===== src/rtl/copy_fork_pkg.sv =====
// copy_fork_pkg: shared state encoding and delay-counter width helper for the copy-fork controller.
// Rev 1.0
`default_nettype none

package copy_fork_pkg;

  typedef enum logic [1:0] {
    IDLE    = 2'd0,
    FWD_DLY = 2'd1,
    SEND    = 2'd2,
    BWD_DLY = 2'd3
  } state_e;

  // Counter must hold the larger delay; never narrower than one bit.
  function automatic int cnt_w(input int fl, input int bl);
    int m;
    m = (fl > bl) ? fl : bl;
    return (m < 1) ? 1 : $clog2(m + 1);
  endfunction

endpackage

`default_nettype wire


===== src/rtl/copy_fork_dly_cnt.sv =====
// copy_fork_dly_cnt: loadable down-counter, last_o flags the final cycle of a delay window.
// Rev 1.0
`default_nettype none

module copy_fork_dly_cnt #(
  parameter int W = 4
) (
  input  logic         clk,
  input  logic         rst_n,
  input  logic         load_i,
  input  logic [W-1:0] val_i,
  input  logic         dec_i,
  output logic         last_o
);

  logic [W-1:0] cnt_q, cnt_d;

  always_comb begin
    cnt_d = cnt_q;
    if (load_i) begin
      cnt_d = val_i;
    end else if (dec_i && (cnt_q != '0)) begin
      cnt_d = cnt_q - 1'b1;
    end
  end

  always_ff @(posedge clk) begin
    if (!rst_n) begin
      cnt_q <= '0;
    end else begin
      cnt_q <= cnt_d;
    end
  end

  assign last_o = (cnt_q == W'(1));

endmodule

`default_nettype wire


===== src/rtl/copy_fork_ctrl.sv =====
// copy_fork_ctrl: 1-to-N copy-fork sequencer with FL/BL delays; watchdog enabled by COPY_FORK_STALL_EN.
// Rev 1.0
`default_nettype none

module copy_fork_ctrl
  import copy_fork_pkg::*;
#(
  parameter int WIDTH     = 8,
  parameter int N         = 3,
  parameter int FL        = 2,
  parameter int BL        = 8,
  parameter int STALL_LIM = 64
) (
  input  logic             clk,
  input  logic             rst_n,
  input  logic             in_valid,
  output logic             in_ready,
  input  logic [WIDTH-1:0] in_data,
  input  logic [N-1:0]     out_en,
  output logic [N-1:0]     out_valid,
  input  logic [N-1:0]     out_ready,
  output logic [WIDTH-1:0] out_data,
  output logic             busy,
  output logic             stall
);

  localparam int            CW   = cnt_w(FL, BL);
  localparam logic [CW-1:0] FL_C = CW'(FL);
  localparam logic [CW-1:0] BL_C = CW'(BL);

  state_e           state_q, state_d;
  logic [WIDTH-1:0] data_q, data_d;
  logic [N-1:0]     mask_q, mask_d;
  logic [N-1:0]     done_q, done_d;
  logic [N-1:0]     hs;
  logic             all_done;
  logic             cnt_load, cnt_dec, cnt_last;
  logic [CW-1:0]    cnt_val;

  assign in_ready  = rst_n && (state_q == IDLE);
  assign busy      = (state_q != IDLE);
  assign out_valid = (state_q == SEND) ? (mask_q & ~done_q) : '0;
  assign out_data  = data_q;
  assign hs        = out_valid & out_ready;
  // Handshakes landing this cycle count toward completion.
  assign all_done  = &((done_q | hs) | ~mask_q);

  always_comb begin
    state_d  = state_q;
    data_d   = data_q;
    mask_d   = mask_q;
    done_d   = done_q;
    cnt_load = 1'b0;
    cnt_val  = FL_C;
    cnt_dec  = 1'b0;
    unique case (state_q)
      IDLE: begin
        if (in_valid && in_ready) begin
          data_d = in_data;
          mask_d = out_en;
          if (|out_en) begin
            if (FL == 0) begin
              state_d = SEND;
            end else begin
              state_d  = FWD_DLY;
              cnt_load = 1'b1;
              cnt_val  = FL_C;
            end
          end else if (BL != 0) begin
            state_d  = BWD_DLY;
            cnt_load = 1'b1;
            cnt_val  = BL_C;
          end
        end
      end
      FWD_DLY: begin
        cnt_dec = 1'b1;
        if (cnt_last) state_d = SEND;
      end
      SEND: begin
        done_d = done_q | hs;
        if (all_done) begin
          done_d = '0;
          if (BL == 0) begin
            state_d = IDLE;
          end else begin
            state_d  = BWD_DLY;
            cnt_load = 1'b1;
            cnt_val  = BL_C;
          end
        end
      end
      BWD_DLY: begin
        cnt_dec = 1'b1;
        if (cnt_last) state_d = IDLE;
      end
      default: state_d = IDLE;
    endcase
  end

  always_ff @(posedge clk) begin
    if (!rst_n) begin
      state_q <= IDLE;
      data_q  <= '0;
      mask_q  <= '0;
      done_q  <= '0;
    end else begin
      state_q <= state_d;
      data_q  <= data_d;
      mask_q  <= mask_d;
      done_q  <= done_d;
    end
  end

  copy_fork_dly_cnt #(
    .W (CW)
  ) u_dly_cnt (
    .clk    (clk),
    .rst_n  (rst_n),
    .load_i (cnt_load),
    .val_i  (cnt_val),
    .dec_i  (cnt_dec),
    .last_o (cnt_last)
  );

`ifdef COPY_FORK_STALL_EN
  localparam int            SW    = ($clog2(STALL_LIM + 1) > 7) ? $clog2(STALL_LIM + 1) : 7;
  localparam logic [SW-1:0] LIM_C = SW'(STALL_LIM);

  logic [SW-1:0] wcnt_q, wcnt_d;
  logic          stall_q, stall_d;

  // Saturating idle-cycle count; the flag latches until SEND is left.
  always_comb begin
    wcnt_d  = '0;
    stall_d = 1'b0;
    if ((state_q == SEND) && (state_d == SEND)) begin
      if (|hs) begin
        wcnt_d = '0;
      end else if (wcnt_q != LIM_C) begin
        wcnt_d = wcnt_q + 1'b1;
      end else begin
        wcnt_d = wcnt_q;
      end
      stall_d = stall_q | (wcnt_d == LIM_C);
    end
  end

  always_ff @(posedge clk) begin
    if (!rst_n) begin
      wcnt_q  <= '0;
      stall_q <= 1'b0;
    end else begin
      wcnt_q  <= wcnt_d;
      stall_q <= stall_d;
    end
  end

  assign stall = stall_q;
`else
  assign stall = 1'b0;
`endif

endmodule

`default_nettype wire


===== config.mk =====
export PLATFORM = asap7
export DESIGN_NAME = copy_fork_ctrl
export DESIGN_NICKNAME = d
export VERILOG_FILES = /design/src/rtl/copy_fork_pkg.sv /design/src/rtl/copy_fork_dly_cnt.sv /design/src/rtl/copy_fork_ctrl.sv
export SDC_FILE = /design/constraint.sdc
export NUM_CORES = 1
export LEC_CHECK = 0
export ABC_AREA = 0
export ABC_CLOCK_PERIOD_IN_PS = 210
export BUFFER_PORTS_ARGS = -buffer_cell BUFx2_ASAP7_75t_R
export CAP_MARGIN = 20
export CORE_MARGIN = 3
export CORE_UTILIZATION = 54
export CORNER = BC
export CTS_BUF_LIST = BUFx4_ASAP7_75t_R
export CTS_CLUSTER_DIAMETER = 30
export CTS_CLUSTER_SIZE = 20
export DETAILED_ROUTE_END_ITERATION = 6
export GPL_ROUTABILITY_DRIVEN = 0
export PLACE_DENSITY_LB_ADDON = 0.3
export SYNTH_ARGS = -nofsm -noshare
export SYNTH_HDL_FRONTEND = slang
export SYNTH_SLANG_ARGS = --single-unit

===== constraint.sdc =====
# times in ps, capacitances in fF
create_clock -name clk -period 210 [get_ports clk]
set_input_delay 31.5 -clock clk [delete_from_list [all_inputs] [get_ports clk]]
set_output_delay 31.5 -clock clk [all_outputs]
set_load 2 [all_outputs]

# Yosys cells after proc, flatten, opt, wreduce, memory -nomap -nowiden

Cells that the tools add are included.

Input bits: 17
Logic and storage cells: 50
Flip-flop bits (word level): 20
Output and inout bits: 14

Reductions and logical operators: 12
Bitwise gates (word level): 6
Equal/unequal tests: 8
Add/subtract/negate cells: 1
Muxes and demuxes: 18

Operators with widths:

| operator            | count |
|---|---|
| $mux 4              | 5 |
| $mux 2              | 5 |
| $pmux 2 s4          | 1 |
| $pmux 4 s2          | 1 |
| $and 3x3->3         | 2 |
| $mux 3              | 2 |
| $ne 2x2->1 const B  | 3 |
| $not 3->3           | 2 |
| $or 3x3->3          | 2 |
| $eq 2x2->1 const B  | 2 |
| $eq 4x1->1 const B  | 1 |
| $reduce_and 4->1    | 1 |
| $reduce_bool 2->1   | 2 |
| $reduce_bool 4->1   | 1 |
| $sub 4x1->4 const B | 1 |
| $logic_and 1x1->1   | 3 |
| $mux 1              | 3 |
| $reduce_and 3->1    | 1 |
| $reduce_or 3->1     | 1 |
| $eq 2x1->1 const B  | 1 |
| $logic_not 2->1     | 1 |
| $ne 2x1->1 const B  | 1 |
| $pmux 1 s2          | 1 |
| $reduce_and 2->1    | 1 |
| $reduce_or 2->1     | 1 |

# Logic depth before layout (Yosys ltp)

Gate-level depths: netlist of the first run.

Depth after elaboration: 10
Mapped depth: 6
Mapped depth without buffers: 5

# Modules after synthesis

From an unflattened synthesis of the first run, not the netlist that was laid out.

Cell total of the unflattened synthesis: 122
Area total of the unflattened synthesis: 15.382 µm²

Modules (own cells, without submodules):

| module            | times used | cells each | sequential area each (µm²) | area an instance (µm²) |
|---|---|---|---|---|
| copy_fork_ctrl    | 1          | 94         | 4.666                      | 11.868 |
| copy_fork_dly_cnt | 1          | 28         | 1.166                      | 3.514 |

# Worst setup path before layout of the first run

No wires, ideal clock.

Path kind: flip-flop to flip-flop
From: reg state_q[0]
To: reg u_dly_cnt.cnt_q[1]
Stages on the path, launching flop included: 6
Path slack: 43.2 ps
Buffers on the path: 0
Library setup time: 8.9 ps
Arrival time: 158.0 ps
Required time: 201.1 ps
Period minus slack after synthesis: 166.8 ps
Path through: DFFHQNx1 > INVx1 > OR3x1 > AO33x2 > OA21x2 > OA221x2

Longest elaborated chain between the ends: 9
Elaborated cells on any way between the ends: 22
Classes of those cells: eq/ne: 3; mux: 9; bitwise: 3; reduce/logical: 7

Ends and longest elaborated chain:

| element                                     | line                                       | RTL |
|---|---|---|
| start, declared                             | copy_fork_ctrl.sv:31                       | `state_e state_q, state_d;` |
| start signal, assigned                      | copy_fork_ctrl.sv:108                      | `state_q <= state_d;` |
| $eq 2x2->1                                  | copy_fork_ctrl.sv:42, copy_fork_ctrl.sv:56 |  |
| $mux 3                                      | copy_fork_ctrl.sv:42                       | `assign out_valid = (state_q == SEND) ? (mask_q & ~done_q) : '0;` |
| $and 3x3->3                                 | copy_fork_ctrl.sv:44                       | `assign hs = out_valid & out_ready;` |
| $or 3x3->3 (2 in series)                    | copy_fork_ctrl.sv:46                       | `assign all_done = &((done_q \| hs) \| ~mask_q);` |
| $reduce_and 3->1                            | copy_fork_ctrl.sv:46                       |  |
| $mux 4 or $mux 1 (tied branches)            | copy_fork_ctrl.sv:82                       | `if (all_done) begin` |
| $pmux 4 s2 or $pmux 1 s2 (tied branches)    | copy_fork_ctrl.sv:56                       | `unique case (state_q)` |
| $mux 4 or $reduce_bool 2->1 (tied branches) | n/a                                        |  |
| end signal, assigned                        | copy_fork_dly_cnt.sv:31                    | `cnt_q <= cnt_d;` |
| end, declared                               | copy_fork_dly_cnt.sv:16                    | `logic [W-1:0] cnt_q, cnt_d;` |

Parallel ways exist; a longest one is shown, timed or not.
A chain may end at the register's enable or synchronous reset.

# Final worst setup path of the first run

From: reg state_q[1]
To: out out_valid[1]

Longest elaborated chain between the ends: 2

Ends and longest elaborated chain:

| element       | line                 | RTL |
|---|---|---|
| $eq 2x2->1    | copy_fork_ctrl.sv:42 |  |
| $mux 3        | copy_fork_ctrl.sv:42 |  |
| end, declared | copy_fork_ctrl.sv:20 | `output logic [N-1:0] out_valid,` |

Every way passes these cells.

==> results of run 1 <==
worst max-delay path by stage:
stage	depth (start not counted)	end	slack (ps)	start
floorplan	5	u_dly_cnt.cnt_q[1]	43	state_q[0]
global placement	4	u_dly_cnt.cnt_q[1]	37	state_q[1]
detailed placement	4	u_dly_cnt.cnt_q[1]	35	state_q[1]
CTS	4	out_valid[1]	5	state_q[1]
global route	4	out_valid[0]	4	state_q[1]
finish	4	out_valid[1]	10	state_q[1]
cell usage in the layout (no fill, tap or decap), types with 3 or more instances in the layout:
master / count
OR3x1: 10
AO21x1: 12
INVx1: 19
AND2x2: 3
NAND2x1: 4
NOR2x1: 4
OA21x2: 8
AND3x1: 19
BUFx3: 4
BUFx2: 29
BUFx4: 3
AND4x1: 3
OAI21x1: 3
DFFHQNx1: 19
stage by stage:
stage | instances | power (mW) | setup slack [ps]
4_1_cts | 189 | 0.432 | 5.35
6_report | 189 | 0.432 | 9.60
3_3_place_gp | 185 | 0.348 | 37.3
5_1_grt | 189 | 0.443 | 4.05
3_5_place_dp | 185 | 0.350 | 34.5
2_1_floorplan | 123 | 0.323 | 43.2
per-layer routing:
layer  GRT usage  up-vias  wire length [um]
M1             -      476                 -
M2        0.0615      605               109
M3        0.0580       80               151
M4        0.0223       28                47
M5        0.0238        2                38
M6             0        0                 0
M7             0        -                 0
critical path: stages, from the launching register on:
cell and delay (ps):
DFFHQNx2 57, INVx1 15, AND2x2 23, AND3x1 19, BUFx2 15
where the power goes:
part | switching, mW | internal [mW]
clock | 0.0492 | 0.0370
sequential | 0.0163 | 0.174
combinational | 0.0777 | 0.0772
state kept, by name, summed over array words and instances, names as in the netlist:
register and cells:
out_data 8, u_dly_cnt.cnt_q 4, done_q 3, mask_q 3, state_q 2
final cells by class:
class / instances / area [um^2] / area share
Timing Repair Buffer: 33 / 2.46 / 0.136
Inverter: 19 / 0.831 / 0.0457
Tap cell: 36 / 1.05 / 0.0578
Clock inverter: 1 / 0.0729 / 0.00401
Sequential cell: 20 / 5.85 / 0.322
Tie cell: 1 / 0.0437 / 0.00241
Clock buffer: 3 / 0.306 / 0.0169
Multi-Input combinational cell: 76 / 7.55 / 0.416
kinds of logic after synthesis:
| logic type | Yosys count | synth area share |
|---|---|---|
| other cells | 1 | 0.00293 |
| simple gates | 46 | 0.286 |
| xor+xnor | 1 | 0.0108 |
| compound gates | 29 | 0.209 |
| buf+inv | 26 | 0.0997 |
| flops | 20 | 0.391 |
repair_timing:
| action | CTS | global route |
|---|---|---|
| setup endpoints to repair | 0 | 2 |
| gates resized for setup | 0 | 1 |
| hold buffers | 0 | 0 |
| hold endpoints to repair | 0 | 0 |
==> results.txt, run 1 <==
Remaining Overflow, GRT: 0
Root buffer cell: BUFx4
DP HPWL: 282 um
Cells after Synth: 123
Synth cell count leaders: 20 x DFFHQNx1, 19 x AND3x1, 19 x INVx1, 12 x AO21x1, 10 x OR3x1
Area after DPL: 17.8 um^2
Slew headroom: 0.879
Final setup violating endpoints: 0
Iteration-0 DRC Markers: 31
Setup crit end kind: output port
Cell accounting for the most synthesized area: DFFHQNx1
Row count: 18
Final WL: 347 um
Setup bufs post-CTS: 0
WHS Endpoint: out_data[7]
Clock skew: 1.90 ps
IO Pins: 31
Port-buffer cells: 29
Area grow syn2layout: 21.8%
Status: complete, no violations
Synthesis-stage register bit count: 20
Arrival @ worst endpoint: 169 ps
Ranking of synthesized cells by area: DFFHQNx1 39%, AND3x1 11%, AO21x1 7.0%
Worst Path Required: 179 ps
Setup Crit Path Kind: reg -> out
# diodes: 0
Max Freq: 4990 MHz
Hold path depth: 2
Die X: 11.3 um
Reg-to-reg slack, setup: 42 ps
Final cycle utilization of the critical path: 0.954
TritonCTS Buffers: 3
Final core utilization: 0.721
First-pass DRT Iterations: 2
Die Ht: 11.3 um
Drt drc: 0
Worst slew pin tran: 38.6 ps
Hold crit path type: in -> reg
Detailed-route via count: 1191
FF-to-FF Start: state_q[1]
Yosys warnings: 1
CTS tree: done
Startpoint types: register
CTS sink count: 20
Min Hold Slack: 3.04 ps
Max-cap violations: 0
Main synth FF type: DFFHQNx1
Vias in the first global route: 1151
Global Route Usage Sum: 0.0334
Setup TNS: 0 ps
Most frequent cell after synthesis: DFFHQNx1
LEAKAGE: 11.5 nW
Worst-path maximum fanout: 8
# fillers: 126
Layout net count: 171
First-pass GRT wire length: 539 um
Netlist cell types: 24
Ys async rst share: 0
CTS clk-pin slew, worst paths: 18 ps
Layout cell share with drive strength beyond 1: 0.366
Largest net degree at the start of global routing: 20
Core Region: 25.2 um^2
Post-route cell area: 18.2 um^2
Synth top area share: 0.391
RR Endpoint: u_dly_cnt.cnt_q[1]
Initial Util: 0.592
DR WL/cell: 1.84 um
Final hold violation count: 0
Maximum clock insertion buffer count: 2
Start point of the worst hold path: in_data[7]
Syn Std Cell Area: 14.9 um^2
Final min period: 200 ps
Max rail drop VDD: 9.32 mV
Slew Limit Fails: 0
Clock latency on the worst-skew pair: 40 ps
Post-route ant nets: 0
Register area share after synthesis: 0.391
PD cells: 23800 nW/um^2
Reg2Reg Depth: 4
Syn avg cell area: 0.121 um^2
Vias/cell: 6.30
RSZ-0062 raised after global routing: false
Die area: 127 um^2
Syn Nets: 140
H-Tree Depth: 1
(Power assumes the default switching activity.)
==> run 2, diff against run 1 <==
--- a/config.mk
+++ b/config.mk
@@ -6,11 +6,11 @@
 export NUM_CORES = 1
 export LEC_CHECK = 0
 export ABC_AREA = 0
-export ABC_CLOCK_PERIOD_IN_PS = 210
+export ABC_CLOCK_PERIOD_IN_PS = 238
 export BUFFER_PORTS_ARGS = -buffer_cell BUFx2_ASAP7_75t_R
 export CAP_MARGIN = 20
 export CORE_MARGIN = 3
-export CORE_UTILIZATION = 54
+export CORE_UTILIZATION = 59
 export CORNER = BC
 export CTS_BUF_LIST = BUFx4_ASAP7_75t_R
 export CTS_CLUSTER_DIAMETER = 30
==> constraint.sdc (replaced) <==
# times in ps, capacitances in fF
create_clock -name clk -period 238 [get_ports clk]
set_input_delay 35.7 -clock clk [delete_from_list [all_inputs] [get_ports clk]]
set_output_delay 35.7 -clock clk [all_outputs]
set_load 2 [all_outputs]
==> run 2 against run 1 <==
  * Core utilization increased by 6.5 points
  * Critical endpoint is now out_valid[0]
  * Global-route usage increased by 0.066 points
  * Flip-flop and latch count unchanged
  * Cell area decreased by 1.4%
  * Largest power group unchanged
  * Clock-buffer cell count unchanged
  * Worst setup slack improved by 20 ps
==> results.txt, run 2 (same netlist as run 1, synthesis figures left out) <==
Status: complete, no violations
Start point of the worst hold path: in_data[7]
Vias/cell: 6.35
Layout cell share with drive strength beyond 1: 0.351
Vias in the first global route: 1112
Die area: 122 um^2
Root buffer cell: BUFx4
Hold crit path type: in -> reg
TritonCTS Buffers: 3
Clock latency on the worst-skew pair: 39 ps
Initial Util: 0.654
Clock skew: 1.91 ps
# fillers: 115
PD cells: 21100 nW/um^2
CTS tree: done
Max rail drop VDD: 7.17 mV
Max Freq: 4810 MHz
Worst-path maximum fanout: 8
Iteration-0 DRC Markers: 10
Final min period: 208 ps
Post-route ant nets: 0
CTS sink count: 20
Setup Crit Path Kind: reg -> out
Layout net count: 169
Final WL: 347 um
FF-to-FF Start: state_q[0]
Commonest non-fill, non-tap cells in the layout: 29 x BUFx2, 20 x DFFHQNx1, 19 x INVx1, 19 x AND3x1, 12 x AO21x1
Row count: 17
Worst Path Required: 202 ps
Hold path depth: 2
CP peak stage delay: 58 ps
Crit path max-delay family: flip-flops
Largest net degree at the start of global routing: 18
CTS clk-pin slew, worst paths: 18 ps
Final setup violating endpoints: 0
Die X: 11.0 um
Startpoint types: register
Final cell count without fillers: 185
Slew Limit Fails: 0
Final core utilization: 0.786
Most common cell after layout, fill and taps aside: BUFx2
WHS Endpoint: out_data[7]
Area grow syn2layout: 20.1%
Final hold violation count: 0
Slew headroom: 0.835
First-pass DRT Iterations: 3
CTS Hold Bufs: 0
RR Endpoint: u_dly_cnt.cnt_q[1]
Detailed-route via count: 1175
Max-cap violations: 0
DR WL/cell: 1.88 um
Reg2Reg Depth: 5
Buffers & Inverters on Critical Path: 2
Arrival @ worst endpoint: 172 ps
Setup crit end kind: output port
Maximum clock insertion buffer count: 2
FF/Latch Area: 5.83 um^2
Die Ht: 11.0 um
Setup bufs post-CTS: 0
Worst slew pin tran: 52.7 ps
Critical-path top delay cell: DFFHQNx1
Global Route Usage Sum: 0.0340
Drt drc: 0
CP Cell Sequence: INVx1, AND2x2, AND3x1, BUFx2
Setup TNS: 0 ps
# diodes: 0
Port-buffer cells: 29
Post-CTS Resized: 0
Placed cell count: 181
Core Region: 22.8 um^2
H-Tree Depth: 1
Final cycle utilization of the critical path: 0.874
LEAKAGE: 11.3 nW
Footprint of the multi-input gates: 7.55 um^2
Max reg flops: 8
IO Pins: 31
Remaining Overflow, GRT: 0
Reg-to-reg slack, setup: 57 ps
DP HPWL: 284 um
First-pass GRT wire length: 530 um
RSZ-0062 raised after global routing: false
==> run 2: worst max-delay path by stage <==
stage,startpoint,endpoint,slack [ps],depth (start not counted)
floorplan,state_q[0],u_dly_cnt.cnt_q[1],71,5
global placement,state_q[0],u_dly_cnt.cnt_q[1],57,5
detailed placement,state_q[0],u_dly_cnt.cnt_q[1],54,5
CTS,state_q[1],out_valid[0],29,4
global route,state_q[1],out_valid[0],22,4
finish,state_q[1],out_valid[0],30,4
==> run 2: layer usage <==
metal	vias to the layer above	GRT usage	wire length (um)
M6	0	0	0
M4	27	0.0257	50
M5	0	0.0242	37
M2	587	0.0570	109
M1	472	-	-
M3	89	0.0619	150
M7	-	0	0
==> run 2: metrics by stage <==
stage | hold slack, ps | setup WS (ps) | instance area, um^2 | total power [mW]
2_1_floorplan | 39.3 | 71.2 | 14.9 | 0.285
3_3_place_gp | 45.3 | 56.6 | 17.5 | 0.305
3_5_place_dp | 45.4 | 53.8 | 17.5 | 0.307
4_1_cts | 7.57 | 29.4 | 17.9 | 0.379
5_1_grt | 6.02 | 22.5 | 17.9 | 0.389
6_report | 7.77 | 30.0 | 17.9 | 0.378
==> run 2: cell type report <==
cell class | instances | area share
clock buffers | 3 | 0.0171
clock inverters | 1 | 0.00407
repair buffers | 31 | 0.128
multi-input cells | 76 | 0.421
inverters | 19 | 0.0464
well taps | 34 | 0.0553
tie cells | 1 | 0.00244
flip-flops and latches | 20 | 0.325
==> run 2: power breakdown <==
group / total [mW] / leakage, nW / switching [mW] / internal [mW]
clock network: 0.0752 / 0.277 / 0.0426 / 0.0326
registers: 0.169 / 3.26 / 0.0156 / 0.154
logic: 0.134 / 7.73 / 0.0674 / 0.0667
total: 0.378 / 11.3 / 0.126 / 0.253
==> run 3, diff against run 2 <==
--- a/config.mk
+++ b/config.mk
@@ -17,6 +17,7 @@
 export CTS_CLUSTER_SIZE = 20
 export DETAILED_ROUTE_END_ITERATION = 6
 export GPL_ROUTABILITY_DRIVEN = 0
+export HOLD_SLACK_MARGIN = 12.0
 export PLACE_DENSITY_LB_ADDON = 0.3
 export SYNTH_ARGS = -nofsm -noshare
 export SYNTH_HDL_FRONTEND = slang
==> run 3 against run 2 <==
  * Worst setup slack improved by 0.075 ps
  * Wire length rose by 4.6%
  * Sequential share of layout area fell by 1.4 points
  * Die area did not move
  * Core utilization rose by 3.5 points
  * Highest routed layer unchanged
==> results.txt, run 3 (same netlist as run 1, synthesis figures left out) <==
Status: complete, no violations
DR WL/cell: 1.85 um
WHS Endpoint: done_q[1]
Buffers & Inverters on Critical Path: 2
Post-CTS Resized: 0
M4 WL post-DR: 51 um
Largest net degree at the start of global routing: 18
Commonest non-fill, non-tap cells in the layout: 40 x BUFx2, 20 x DFFHQNx1, 19 x INVx1, 19 x AND3x1, 12 x AO21x1
Final setup violating endpoints: 0
CTS clk-pin slew, worst paths: 19 ps
Reg-to-reg slack, setup: 57 ps
M2 Routed Length: 110 um
Final hold violation count: 0
TritonCTS Buffers: 3
Worst slew pin tran: 52.6 ps
DP HPWL: 284 um
RSZ-0062 raised after global routing: false
Startpoint types: register
Vias/cell: 6.33
Layout cell share with drive strength beyond 1: 0.395
Crit path max-delay family: flip-flops
Max-cap violations: 0
Core Region: 22.8 um^2
Setup crit end kind: output port
Clock latency on the worst-skew pair: 40 ps
Final WL: 363 um
# fillers: 104
Final cycle utilization of the critical path: 0.874
Area grow syn2layout: 25.5%
Vias in the first global route: 1176
Setup TNS: 0 ps
Place WS: 53.8 ps
Reg2Reg Depth: 5
Iteration-0 DRC Markers: 5
Global Route Usage Sum: 0.0358
Slew headroom: 0.836
Worst-path maximum fanout: 8
Max rail drop VDD: 8.17 mV
Critical-path top delay cell: DFFHQNx1
IO Pins: 31
Max Freq: 4810 MHz
Root buffer cell: BUFx4
Arrival @ worst endpoint: 172 ps
H-Tree Depth: 1
Detailed-route via count: 1240
Setup bufs post-CTS: 0
Port-buffer cells: 29
Final cell count without fillers: 196
CP peak stage delay: 58 ps
Most common cell after layout, fill and taps aside: BUFx2
LEAKAGE: 11.7 nW
Hold path depth: 3
Die X: 11.0 um
CTS sink count: 20
RR Endpoint: u_dly_cnt.cnt_q[1]
FF-to-FF Start: state_q[0]
# diodes: 0
Drt drc: 0
PD cells: 20500 nW/um^2
Start point of the worst hold path: rst_n
Post-route ant nets: 0
Slew Limit Fails: 0
Die area: 122 um^2
FF/Latch Area: 5.83 um^2
Layout net count: 180
Remaining Overflow, GRT: 0
Top layer used by detailed routing: M5
CTS tree: done
Setup Crit Path Kind: reg -> out
Footprint of the multi-input gates: 7.55 um^2
Worst Path Required: 202 ps
M3 WL post-DR: 164 um
Final min period: 208 ps
Initial Util: 0.654
First-pass DRT Iterations: 3
First-pass GRT wire length: 558 um
CP Cell Sequence: INVx1, AND2x2, AND3x1, BUFx2
Final Power: 0.383 mW
Max reg flops: 8
Worst setup margin: 30.1 ps
Hold crit path type: in -> reg
Clock skew: 2.35 ps
Die Ht: 11.0 um
Maximum clock insertion buffer count: 2
Placed cell count: 181
Row count: 17
## run 3: power by group
group / leakage (nW) / switching [mW] / internal (mW) / total (mW)
clock network: 0.277 / 0.0434 / 0.0326 / 0.0760
logic: 8.21 / 0.0683 / 0.0696 / 0.138
registers: 3.26 / 0.0157 / 0.153 / 0.169
## run 3: timing repair
item	in CTS	in global routing
setup endpoints to repair	0	0
hold endpoints to repair	11	0
hold buffers	11	0
## run 3: per-layer routing
layer | vias up | GRT usage
M1 | 494 | -
M2 | 623 | 0.0596
M3 | 100 | 0.0679
M4 | 23 | 0.0253
M5 | 0 | 0.0239
M6 | 0 | 0
M7 | - | 0
## run 3: how the worst max path moves through the flow
stage / startpoint / endpoint / slack [ps] / cells after the start
after floorplan: state_q[0] / u_dly_cnt.cnt_q[1] / 71 / 5
after global placement: state_q[0] / u_dly_cnt.cnt_q[1] / 57 / 5
after detailed placement: state_q[0] / u_dly_cnt.cnt_q[1] / 54 / 5
after CTS: state_q[1] / out_valid[0] / 29 / 4
after global routing: state_q[1] / out_valid[0] / 22 / 4
final: state_q[1] / out_valid[0] / 30 / 4
## run 3: tightest hold or removal path, stage by stage
cell and delay [ps]:
BUFx2 15, INVx1 10, AOI211x1 7
## run 3: final cells by class
class | instances | share of cell area
clock buffers | 3 | 0.0164
clock inverters | 1 | 0.00389
inverters | 19 | 0.0444
multi-input cells | 76 | 0.403
flip-flops and latches | 20 | 0.312
well taps | 34 | 0.0530
tie cells | 1 | 0.00234
repair buffers | 42 | 0.165
## run 3: stage by stage
| stage | hold slack [ps] | utilization | cell area (um^2) |
|---|---|---|---|
| finish | 15.4 | 0.821 | 18.7 |
| global route | 15.5 | 0.821 | 18.7 |
| CTS | 16.2 | 0.821 | 18.7 |
| detailed placement | 45.4 | 0.769 | 17.5 |
| global placement | 45.3 | 0.769 | 17.5 |
| floorplan | 39.3 | - | 14.9 |
